$ cat config.mk
export PLATFORM = ihp-sg13g2
export DESIGN_NAME = fp_unpack_norm
export DESIGN_NICKNAME = d
export VERILOG_FILES = /design/src/rtl/fp_unpack_norm.sv
export SDC_FILE = /design/constraint.sdc
export NUM_CORES = 1
export LEC_CHECK = 0
export BUFFER_PORTS_ARGS = -buffer_cell sg13g2_buf_2
export CAP_MARGIN = 20
export CORE_ASPECT_RATIO = 0.75
export CORE_MARGIN = 24
export CORE_UTILIZATION = 30
export CTS_CLUSTER_DIAMETER = 50
export DETAILED_ROUTE_END_ITERATION = 6
export PLACE_DENSITY = 0.62
export SYNTH_ARGS = -nofsm -noshare
export SYNTH_HDL_FRONTEND = slang
export SYNTH_SLANG_ARGS = --single-unit
export TNS_END_PERCENT = 50
$ cat constraint.sdc
create_clock -name clk -period 1.22 [get_ports clk]
set_clock_uncertainty 0.05 [all_clocks]
set_input_delay 0.244 -clock clk [delete_from_list [all_inputs] [get_ports clk]]
set_output_delay 0.244 -clock clk [all_outputs]
set_load 0.02 [all_outputs]
$ cat src/rtl/fp_unpack_norm.sv
// rtl/fp_unpack_norm.sv - two-stage IEEE-754 operand unpacker with subnormal normalisation
module fp_unpack_norm #(
    parameter int EW = 5,
    parameter int FW = 10
) (
    input  logic                clk,
    input  logic                rst_n,
    input  logic                in_valid,
    output logic                in_ready,
    input  logic [EW+FW:0]      in_x,
    input  logic                in_ftz,
    output logic                out_valid,
    input  logic                out_ready,
    output logic                out_s,
    output logic [EW+1:0]       out_e,
    output logic [FW:0]         out_m,
    output logic                out_subnorm,
    output logic                out_zero,
    output logic                out_inf,
    output logic                out_nan,
    output logic                out_snan,
    output logic                nv_sticky,
    input  logic                flags_clr
);
    localparam int LZW = $clog2(FW + 1);

    logic s2_load;
    logic s1_load;
    logic in_fire;

    logic          s1_valid_q;
    logic          s1_s_q;
    logic [FW-1:0] s1_f_q;
    logic          s1_emax_q;
    logic          s1_enz_q;
    logic [EW-1:0] s1_e_q;
    logic          s1_sub_q, s1_zero_q, s1_inf_q, s1_nan_q, s1_snan_q;
    logic          s1_ftz_q;
    logic [LZW-1:0] s1_lzc_q;

    logic          s2_valid_q;
    logic          s2_s_q;
    logic [EW+1:0] s2_e_q, s2_e_d;
    logic [FW:0]   s2_m_q, s2_m_d;
    logic          s2_sub_q, s2_zero_q, s2_zero_d, s2_inf_q, s2_nan_q, s2_snan_q;
    logic          sticky_q, sticky_d;

    logic          x_s;
    logic [EW-1:0] x_e;
    logic [FW-1:0] x_f;
    logic          x_emax, x_enz, x_fz;
    logic [LZW-1:0] x_lzc;
    logic [FW:0]   f_ext;

    assign s2_load  = ~s2_valid_q | out_ready;
    assign s1_load  = ~s1_valid_q | s2_load;
    assign in_ready = s1_load;
    assign in_fire  = in_valid & s1_load;

    assign x_s    = in_x[EW+FW];
    assign x_e    = in_x[FW +: EW];
    assign x_f    = in_x[FW-1:0];
    assign x_emax = &x_e;
    assign x_enz  = |x_e;
    assign x_fz   = ~|x_f;

    // Ascending scan: the highest set bit is visited last and sets the count.
    always_comb begin
        x_lzc = '0;
        for (int i = 0; i < FW; i++) begin
            if (x_f[i]) begin
                x_lzc = LZW'(FW - 1 - i);
            end
        end
    end

    always_ff @(posedge clk or negedge rst_n) begin
        if (!rst_n) begin
            s1_valid_q <= 1'b0;
            s1_s_q     <= 1'b0;
            s1_f_q     <= '0;
            s1_e_q     <= '0;
            s1_emax_q  <= 1'b0;
            s1_enz_q   <= 1'b0;
            s1_sub_q   <= 1'b0;
            s1_zero_q  <= 1'b0;
            s1_inf_q   <= 1'b0;
            s1_nan_q   <= 1'b0;
            s1_snan_q  <= 1'b0;
            s1_ftz_q   <= 1'b0;
            s1_lzc_q   <= '0;
        end else begin
            if (s1_load) begin
                s1_valid_q <= in_valid;
            end
            if (in_fire) begin
                s1_s_q    <= x_s;
                s1_f_q    <= x_f;
                s1_e_q    <= x_e;
                s1_emax_q <= x_emax;
                s1_enz_q  <= x_enz;
                s1_sub_q  <= ~x_enz & ~x_fz;
                s1_zero_q <= ~x_enz & x_fz;
                s1_inf_q  <= x_emax & x_fz;
                s1_nan_q  <= x_emax & ~x_fz;
                s1_snan_q <= x_emax & ~x_fz & ~x_f[FW-1];
                s1_ftz_q  <= in_ftz;
                s1_lzc_q  <= x_lzc;
            end
        end
    end

    // Subnormals shift their leading one into the MSB; exponent becomes -lzc.
    always_comb begin
        f_ext     = {1'b0, s1_f_q};
        s2_e_d    = '0;
        s2_m_d    = '0;
        s2_zero_d = s1_zero_q | (s1_sub_q & s1_ftz_q);
        if (s1_sub_q && !s1_ftz_q) begin
            s2_m_d = f_ext << (s1_lzc_q + 1'b1);
            s2_e_d = (EW+2)'(0) - (EW+2)'(s1_lzc_q);
        end else if (s1_enz_q || s1_emax_q) begin
            s2_m_d = {1'b1, s1_f_q};
            s2_e_d = (EW+2)'(s1_e_q);
        end
    end

    assign sticky_d = (out_valid & out_ready & out_snan) ? 1'b1 :
                      flags_clr                          ? 1'b0 : sticky_q;

    always_ff @(posedge clk or negedge rst_n) begin
        if (!rst_n) begin
            s2_valid_q <= 1'b0;
            s2_s_q     <= 1'b0;
            s2_e_q     <= '0;
            s2_m_q     <= '0;
            s2_sub_q   <= 1'b0;
            s2_zero_q  <= 1'b0;
            s2_inf_q   <= 1'b0;
            s2_nan_q   <= 1'b0;
            s2_snan_q  <= 1'b0;
            sticky_q   <= 1'b0;
        end else begin
            sticky_q <= sticky_d;
            if (s2_load) begin
                s2_valid_q <= s1_valid_q;
            end
            if (s2_load && s1_valid_q) begin
                s2_s_q    <= s1_s_q;
                s2_e_q    <= s2_e_d;
                s2_m_q    <= s2_m_d;
                s2_sub_q  <= s1_sub_q;
                s2_zero_q <= s2_zero_d;
                s2_inf_q  <= s1_inf_q;
                s2_nan_q  <= s1_nan_q;
                s2_snan_q <= s1_snan_q;
            end
        end
    end

    assign out_valid   = s2_valid_q;
    assign out_s       = s2_s_q;
    assign out_e       = s2_e_q;
    assign out_m       = s2_m_q;
    assign out_subnorm = s2_sub_q;
    assign out_zero    = s2_zero_q;
    assign out_inf     = s2_inf_q;
    assign out_nan     = s2_nan_q;
    assign out_snan    = s2_snan_q;
    assign nv_sticky   = sticky_q;

endmodule

Word-level counts from Yosys, hierarchy flattened. Index checks and enable logic that the tools add are counted.

Bits in registers: 55. Bits of input ports: 22. Output and inout port bits: 27. Word-level logic and storage cells: 67.

$add $sub $neg: 2. Shifts and indexed selects: 1. Multiplexer cells: 16. Bitwise gates (word level): 16. Reductions and logical operators: 9.

Operators with widths (count): 4-bit two-way mux (10); 11-bit two-way mux (2); 10-bit by 4-bit << shifter with 11-bit output (1); 10-bit OR reduction (1); 1-bit AND (9); 7-bit two-way mux (1); 5-bit two-way mux (1); 5-bit AND reduction (1); 5-bit OR reduction (1); 1-bit by 4-bit subtractor with 5-bit output, first input constant (1); 4-bit by 1-bit adder with 4-bit output, second input constant (1); 1-bit NOT (4); 1-bit OR (3); 1-bit logical AND (2); 1-bit zero test (2); 1-bit two-way mux (2); 2-bit nonzero test (1); 1-bit logical OR (1).

Depth between registers and ports, before layout. Gate-level depths: netlist (run 1).

Word-level depth: 10. Gate-level depth with buffers: 7. Depth with buffers taken out: 5.

Worst setup path after synthesis (run 1). Ideal clock, no wire load.

Path kind: reg-to-reg. Start: register s1_lzc_q[0]. End: register s2_m_q[10] (netlist: out_m[10]). Library setup time: 0.128 ns. Arrival: 1.121 ns. Required time: 1.042 ns. Slack: -0.079 ns. Cell stages (with the launch flop): 7. Period minus slack after synthesis: 1.299 ns. Path through: dfrbpq_1 buf_16 nand3_1 xnor2_1 mux2_1 mux2_1 a22oi_1.

Word-level cells in the longest chain between the ends: 3.

Ends and longest elaborated chain: start, declared (line 39) `logic [LZW-1:0] s1_lzc_q;`; start signal, assigned (line 108) `s1_lzc_q <= x_lzc;`; 4-bit by 1-bit adder with 4-bit output (line 120) `s2_m_d = f_ext << (s1_lzc_q + 1'b1);`; 10-bit by 4-bit << shifter with 11-bit output (line 120); 11-bit two-way mux (line 119) `if (s1_sub_q && !s1_ftz_q) begin`; end signal, assigned (line 151) `s2_m_q <= s2_m_d;`; end, declared (line 44) `logic [FW:0] s2_m_q, s2_m_d;`.

No other way between the ends. A chain may end at the register's enable or synchronous reset.

Final worst setup path (run 1).
Start: register s1_lzc_q[1]. End: register s2_m_q[7] (netlist: out_m[7]).

The elaborated chain is that of the path after synthesis.

==> results of run 1 <==
metal layers:
layer	vias up	wire [um]	GRT usage, %
Metal1	1204	-	-
Metal2	1040	4820	9.25
Metal3	17	5640	8.76
Metal4	0	70	0
Metal5	-	0	0
cells in the final DEF, fill, tap and decap left out, drive strengths merged:
master | netlist | routed
buf | 16 | 115
dfrbpq | 54 | 54
nand2 | 32 | 32
o21ai | 29 | 29
mux2 | 25 | 25
inv | 16 | 18
a22oi | 14 | 14
a21oi | 12 | 12
nor2 | 8 | 8
nand3 | 8 | 8
mux4 | 7 | 7
nand2b | 6 | 6
nor3 | 6 | 6
xnor2 | 5 | 5
a221oi | 5 | 5
nor4 | 5 | 5
nor2b | 4 | 4
and2 | 4 | 4
nand3b | 3 | 3
or2 | 2 | 2
nand4 | 2 | 2
a21o | 2 | 2
and4 | 1 | 1
or4 | 1 | 1
xor2 | 1 | 1
state kept, by name, summed over array words and instances (netlist names), 4 cells and up:
signal,cells
s1_e_q,5
s1_lzc_q,4
out_m,11
s1_f_q,10
out_e,6
power by group through the flow:
stage / Sequential, mW / Combinational [mW] / Clock, mW
2_1_floorplan: 2.85 / 0.445 / 0
5_1_grt: 2.81 / 0.883 / 1.13
3_5_place_dp: 2.81 / 0.810 / 0
4_1_cts: 2.79 / 0.812 / 1.07
3_3_place_gp: 2.80 / 0.802 / 0
6_report: 2.78 / 0.801 / 1.03
layout make-up:
class,instances,area (um2),share of cell area (%)
inverter,16,87.1,1.44
clock inverter,2,10.9,0.181
multi-input combinational,182,2150,35.6
clock buffer,14,249,4.12
timing repair buffer,101,887,14.7
sequential,54,2650,43.9
stage by stage:
step | util (%) | hold WS [ns] | power [mW]
2_1_floorplan | - | 0.212 | 3.29
6_report | 38.2 | 0.157 | 4.62
4_1_cts | 38.0 | 0.146 | 4.67
5_1_grt | 38.2 | 0.149 | 4.83
3_5_place_dp | 36.3 | 0.226 | 3.62
3_3_place_gp | 36.3 | 0.223 | 3.61
timing repair:
item / CTS / global route
setup endpoints to repair: 0 / 10
setup buffers: 0 / 2
gates resized for setup: 0 / 3
final timing paths:
path / start / endpoint / slack, ns / cells past startpoint
max in group asynchronous: rst_n / out_m[1]$_DFFE_PN0P_ / 0.47 / 3
setup / recovery: s1_lzc_q[1]$_DFFE_PN0P_ / out_m[7]$_DFFE_PN0P_ / 0.07 / 6
setup reg to reg: s1_lzc_q[1]$_DFFE_PN0P_ / out_m[7]$_DFFE_PN0P_ / 0.07 / 6
hold reg to reg: out_m[0]$_DFFE_PN0P_ / out_m[0]$_DFFE_PN0P_ / 0.23 / 2
hold / removal: flags_clr / nv_sticky$_DFFE_PN0P_ / 0.16 / 2
min in group asynchronous: rst_n / s1_f_q[8]$_DFFE_PN0P_ / 0.27 / 1
cell families (layout without fill, tap and decap cells):
logic type / after synthesis / after routing / share of synthesized area (%)
and+or+nand+nor: 82 / 82 / 14.0
AOI/OAI and AO/OA: 62 / 62 / 12.4
DFF: 54 / 54 / 52.7
muxes: 32 / 32 / 14.3
buffers and inverters: 32 / 133 / 4.84
xor gates and xnor gates: 6 / 6 / 1.73
==> flow_metrics.tcl, run 1 <==
set metrics [dict create \
    vias_per_cell 6.13 \
    clockPowerShare_pct 22.4 \
    ys_seq_area_share_pct 52.7 \
    clk_latency_ns 0.18 \
    synth.top_cells.by_count "dfrbpq_1, nand2_1, o21ai_1" \
    portBuffers 48 \
    cts-htree-levels 3 \
    ys_ff_latch 54 \
    place_inst 351 \
    diodes 0 \
    ctsLongestPathBuffers 2 \
    drt-initial-drc-count 76 \
    area_delta_synth_final_pct 20.0 \
    max-cap-violations 0 \
    route.detailed.drc 0 \
    period_share_pct 94.1 \
    fillers 1001 \
    tightest_slew_ns 0.241 \
    start_kind "register" \
    status "complete, no violations" \
    ios 49 \
    vdd_drop_max_mv 8.11 \
    drv_fanout 0 \
    dpl.hpwl_um 8540 \
    finalNetCount 386 \
    swShare_pct 20.8 \
    syn_area_per_cell_um2 18.7 \
    finalSetupTns_ns 0 \
    cellPowerDensity_nw_per_um2 766 \
    final_cells 369 \
    clk_pin_slew_worst_paths_ns 0.03 \
    synth_area_leaders "dfrbpq_1, mux2_1, mux4_1" \
    hold_buffers 0 \
    synthDistinctLibCells 27 \
    die_width_um 197 \
    hold_violations 0 \
    sequentialPowerShare_pct 60.3 \
    slowest_stage "mux4_1" \
    ant_nets 0 \
    num_tap_cells 0 \
    max_stage_delay_ns 0.24 \
    synth-warning-count 1 \
    grt_usage_pct 4.50 \
    p_sw_uw 962 \
    crit_path_end_kind "register" \
    worstPathRequired_ns 1.22 \
    grt_overflow 0 \
    synth_top_area_cell "dfrbpq_1" \
    pre_cts_ws_ns -0.0613 \
    wirelength_um 10500 \
    cp_max_fo 6 \
    path_cells "buf_1 > buf_2 > mux4_1 > mux2_1 > nand3_1 > a22oi_1" \
    drive_above_1_share_pct 21.1 \
    p_leak_nw 641 \
    hold_path_class "primary input to register" \
    place_congestion 0.502 \
    synth_ff_type "dfrbpq_1" \
    placed_area_um2 5740 \
    wl_per_cell_um 28.5 \
    intPower_mw 3.66 \
    cp_top_family "multiplexers" \
    grt_start_max_net_pins 9 \
    synthCells 268 \
    slew_headroom_pct 90.4 \
    syn-cell-area_um2 5020 \
    cts.sinks 54 \
    power_frac_comb_pct 17.3 \
    dieArea_um2 31600 \
    cts_tree "done" \
    grt_antenna_before_repair 0 \
    dr.pass1.iters 4 \
    cp_num_buf_inv 2 \
    design_area_um2 6030 \
    report.final.slew_viol_count 0 \
    worstPathArrival_ns 1.15 \
    via_count 2261 \
    yosysMostFrequentCell "dfrbpq_1" \
    chipHeight_um 160 \
    rsz0062_at_grt "yes" \
    min_period_ns 1.15 \
    clockRootBuffer "buf_8" \
    cts_buffers 9 \
    syn-num-nets 290 \
    finalSetupViolCount 0 \
    crit_type "register to register" \
    max_freq_mhz 871 \
    rows 28 \
    grt_pass1_vias 2459 \
    start_util_pct 31.8 \
    core_area_um2 15800 \
    grt_pass1_wl_um 16200 \
    setup_ws_ns 0.0721 \
    post-synth-top-area-fraction_pct 52.7 \
]
No activity file was read; power rests on OpenSTA's default activity.
==> run 2: changes to the inputs <==
--- a/config.mk
+++ b/config.mk
@@ -10,6 +10,7 @@
 export CORE_ASPECT_RATIO = 0.75
 export CORE_MARGIN = 24
 export CORE_UTILIZATION = 30
+export CTS_BUF_LIST = sg13g2_buf_4 sg13g2_buf_8
 export CTS_CLUSTER_DIAMETER = 50
 export DETAILED_ROUTE_END_ITERATION = 6
 export PLACE_DENSITY = 0.62
==> run 2 against run 1 <==
Maximum frequency barely moved; first-iteration DRC count fell by 2.6%; sequential share of layout area rose by 0.066 points; power fell by 0.65%; critical path depth did not move; sequential power barely moved; die area did not move; flip-flop and latch count did not move; clock power barely moved; routed wire length barely moved; largest cell class unchanged.
==> flow_metrics.tcl, run 2 (synthesis gave the netlist of run 1 again) <==
set metrics [dict create \
    worstPathRequired_ns 1.22 \
    status "complete, no violations" \
    num_tap_cells 0 \
    dieArea_um2 31600 \
    clk_pin_slew_worst_paths_ns 0.03 \
    finalSetupViolCount 0 \
    setup_ws_ns 0.0715 \
    route.detailed.drc 0 \
    place_congestion 0.502 \
    cts_buffers 9 \
    max_freq_mhz 871 \
    cellPowerDensity_nw_per_um2 762 \
    drv_fanout 0 \
    cts-htree-levels 3 \
    tightest_slew_ns 0.241 \
    grt_usage_pct 4.50 \
    period_share_pct 94.1 \
    ctsLongestPathBuffers 2 \
    wl_per_cell_um 28.6 \
    rsz0062_at_grt "yes" \
    p_leak_nw 641 \
    drt-initial-drc-count 74 \
    ant_nets 0 \
    cp_max_fo 6 \
    via_count 2265 \
    cts_tree "done" \
    cts.sinks 54 \
    min_period_ns 1.15 \
    grt_pass1_vias 2459 \
    die_width_um 197 \
    hold_violations 0 \
    clockRootBuffer "buf_8" \
    start_util_pct 31.8 \
    utilization_pct 38.1 \
    start_kind "register" \
    reg2regPathDepth 6 \
    final_cell_mix "buf_2, dfrbpq_1, buf_1" \
    min_to "nv_sticky$_DFFE_PN0P_" \
    grt_start_max_net_pins 9 \
    hold_depth 2 \
    chipHeight_um 160 \
    final_common_cell "buf_2" \
    regToRegEndpoint "out_m[7]$_DFFE_PN0P_" \
    ios 49 \
    finalSetupTns_ns 0 \
    finalNetCount 386 \
    largest_reg_flops 11 \
    power_mw 4.59 \
    pre_cts_ws_ns -0.0613 \
    hold_path_class "primary input to register" \
    crit_type "register to register" \
    core_area_um2 15800 \
    worstPathArrival_ns 1.15 \
    diodes 0 \
    r2r_setup_slack_ns 0.07 \
    portBuffers 48 \
    vias_per_cell 6.14 \
    rows 28 \
    grt_overflow 0 \
    area_delta_synth_final_pct 19.8 \
    drive_above_1_share_pct 21.1 \
    dr.pass1.iters 4 \
    clk_latency_ns 0.18 \
    crit_path_end_kind "register" \
    grt_pass1_wl_um 16200 \
    r2r-start "s1_lzc_q[1]$_DFFE_PN0P_" \
    dpl.hpwl_um 8540 \
    wirelength_um 10500 \
    vdd_drop_max_mv 8.10 \
    max-cap-violations 0 \
    min_from "flags_clr" \
    slew_headroom_pct 90.4 \
    grt_antenna_before_repair 0 \
    report.final.slew_viol_count 0 \
]
-- run 2: cell count changes in the layout (fill, tap and decap cells not counted), sizes merged --
cell  before  now
buf      115  110
inv       18   23
-- run 2: worst max-delay path, stage by stage (launching register included) --
cell	delay, ns
dfrbpq_1	0.21
buf_1	0.15
buf_2	0.16
mux4_1	0.24
mux2_1	0.11
nand3_1	0.05
a22oi_1	0.06
-- run 2: what timing repair did --
item	in CTS	in global routing
endpoints found under the setup margin	0	10
setup buffers	0	2
resized for setup	0	3
hold buffers	0	0
-- run 2: worst max path at each step --
stage                                  from                    end  slack, ns  cells past startpoint
finish              s1_lzc_q[1]$_DFFE_PN0P_   out_m[7]$_DFFE_PN0P_       0.07                      6
global route        s1_lzc_q[2]$_DFFE_PN0P_   out_m[1]$_DFFE_PN0P_      -0.02                      6
CTS                   out_valid$_DFFE_PN0P_  s1_snan_q$_DFFE_PN0P_       0.04                      5
detailed placement                out_ready  s1_snan_q$_DFFE_PN0P_      -0.06                      6
global placement                  out_ready  s1_snan_q$_DFFE_PN0P_      -0.09                      6
floorplan           s1_lzc_q[0]$_DFFE_PN0P_  out_m[10]$_DFFE_PN0P_      -0.05                      6
-- run 2: through the flow --
stage,hold WS [ns],std cells,area (um2)
finish,0.156,369,6020
global route,0.149,369,6020
CTS,0.146,367,5990
detailed placement,0.226,351,5740
global placement,0.223,351,5740
floorplan,0.212,268,5030
-- run 2: report_power, final --
group / internal (mW) / switching, mW
registers: 2.66 / 0.120
logic: 0.398 / 0.403
clock network: 0.561 / 0.443
total: 3.62 / 0.966
-- run 2: final cells by class --
cell class	instances	area [um2]
Timing Repair Buffer	101	887
Clock buffer	9	212
Fill cell	1005	9780
Inverter	16	87.1
Sequential cell	54	2650
Multi-Input combinational cell	182	2150
Clock inverter	7	38.1
-- run 2: per-layer routing --
metal   wire, um  vias up  track usage, %  part of all wire, %
Metal5         0        -               0                    0
Metal4        82        0               0                 0.78
Metal3      5630       21            8.76                   53
Metal2      4830     1038            9.25                   46
Metal1         -     1206               -                    -
==> run 3: changes to the inputs <==
--- a/config.mk
+++ b/config.mk
@@ -14,6 +14,7 @@
 export CTS_CLUSTER_DIAMETER = 50
 export DETAILED_ROUTE_END_ITERATION = 6
 export PLACE_DENSITY = 0.62
+export SETUP_SLACK_MARGIN = 0.5
 export SYNTH_ARGS = -nofsm -noshare
 export SYNTH_HDL_FRONTEND = slang
 export SYNTH_SLANG_ARGS = --single-unit
==> run 3 against run 2 <==
Worst setup slack improved by 0.018 ns; flip-flop and latch count did not move; sequential power hardly changed; clock power barely moved; via count rose by 4.0%.
==> flow_metrics.tcl, run 3 (synthesis gave the netlist of run 1 again) <==
set metrics [dict create \
    status "complete, no violations" \
    holdWs_ns 0.157 \
    via_count 2355 \
    design_area_um2 6750 \
    grt_overflow 0 \
    final_cells 393 \
    reg2regPathDepth 6 \
    drv_fanout 0 \
    clockRootBuffer "buf_8" \
    chipHeight_um 160 \
    crit_type "register to register" \
    worstPathArrival_ns 1.12 \
    die_width_um 197 \
    cts_buffers 9 \
    drt-initial-drc-count 137 \
    diodes 0 \
    dr.pass1.iters 4 \
    wl_per_cell_um 29.5 \
    largest_reg_flops 11 \
    tightest_slew_ns 0.235 \
    wl_metal3_um 5800 \
    max_freq_mhz 884 \
    dieArea_um2 31600 \
    final_common_cell "buf_2" \
    area_delta_synth_final_pct 34.4 \
    hold_violations 0 \
    pre_cts_ws_ns 0.0201 \
    place_inst 351 \
    ctsLongestPathBuffers 2 \
    start_kind "register" \
    cts.sinks 54 \
    p_leak_nw 606 \
    grt_antenna_before_repair 0 \
    setup_ws_ns 0.0892 \
    cts-htree-levels 3 \
    period_share_pct 92.7 \
    clk_pin_slew_worst_paths_ns 0.03 \
    finalSetupViolCount 0 \
    grt_start_max_net_pins 9 \
    grt_usage_pct 4.94 \
    clk_latency_ns 0.18 \
    portBuffers 48 \
    vdd_drop_max_mv 5.33 \
    grt_pass1_vias 2561 \
    crit_path_end_kind "register" \
    wl_metal4_um 111 \
    finalSetupTns_ns 0 \
    grt_pass1_wl_um 17600 \
    cellPowerDensity_nw_per_um2 710 \
    hold_path_class "primary input to register" \
    start_util_pct 31.8 \
    cp_max_fo 4 \
    fillers 987 \
    drive_above_1_share_pct 32.8 \
    rows 28 \
    route.detailed.drc 0 \
    rsz0062_at_grt "yes" \
    worstPathRequired_ns 1.21 \
    max-cap-violations 0 \
    min_period_ns 1.13 \
    place_congestion 0.507 \
    wirelength_um 11600 \
    ant_nets 0 \
    slew_headroom_pct 90.6 \
    hold_depth 2 \
    ios 49 \
    placed_area_um2 5820 \
    dpl.hpwl_um 8710 \
    finalNetCount 410 \
    cts_tree "done" \
    report.final.slew_viol_count 0 \
    vias_per_cell 5.99 \
    num_tap_cells 0 \
    wl_metal2_um 5690 \
    core_area_um2 15800 \
    final_cell_mix "buf_2, dfrbpq_1, buf_1" \
]
-- run 3: layout make-up --
class	instances	area (um2)	share of cell area, %
inverter	16	87.1	1.29
clock buffer	9	212	3.14
timing repair buffer	125	1480	21.9
clock inverter	7	38.1	0.564
multi-input combinational	182	2280	33.7
sequential	54	2660	39.4
-- run 3: path summary, 6_finish.rpt --
path | slack (ns) | end | from
hold reg to reg | 0.23 | out_e[1]$_DFFE_PN0P_ | out_e[1]$_DFFE_PN0P_
setup / recovery | 0.09 | out_m[1]$_DFFE_PN0P_ | s1_lzc_q[0]$_DFFE_PN0P_
hold / removal | 0.16 | nv_sticky$_DFFE_PN0P_ | flags_clr
min in group asynchronous | 0.25 | s1_f_q[2]$_DFFE_PN0P_ | rst_n
setup reg to reg | 0.09 | out_m[1]$_DFFE_PN0P_ | s1_lzc_q[0]$_DFFE_PN0P_
max in group asynchronous | 0.51 | s1_e_q[1]$_DFFE_PN0P_ | rst_n
-- run 3: metrics by stage --
step	util [%]	total power, mW
5_1_grt	42.7	5.01
3_3_place_gp	36.8	3.63
3_5_place_dp	36.8	3.65
6_report	42.7	4.80
4_1_cts	41.7	4.78
2_1_floorplan	-	3.31
-- run 3: worst max-delay path, stage by stage (launching register included) --
cell and delay (ns):
dfrbpq_2 0.21, nand3_1 0.12, buf_2 0.12, xnor2_1 0.17
nor4_2 0.16, a21oi_2 0.06, o21ai_1 0.10
-- run 3: per-layer routing --
metal	vias to the layer above	part of all wire [%]	track usage [%]
Metal4	0	0.96	0
Metal1	1262	-	-
Metal3	25	50	9.11
Metal2	1068	49	10.8
Metal5	-	0	0
-- run 3: what timing repair did --
action / in CTS / in global routing
setup endpoints to repair: 86 / 92
pin swaps: 21 / 23
setup buffers: 19 / 7
resized for setup: 51 / 19
hold buffers: 0 / 0
-- run 3: report_power, final --
group	internal, mW	switching [mW]
combinational	0.540	0.459
sequential	2.67	0.126
clock	0.561	0.441
total	3.77	1.03
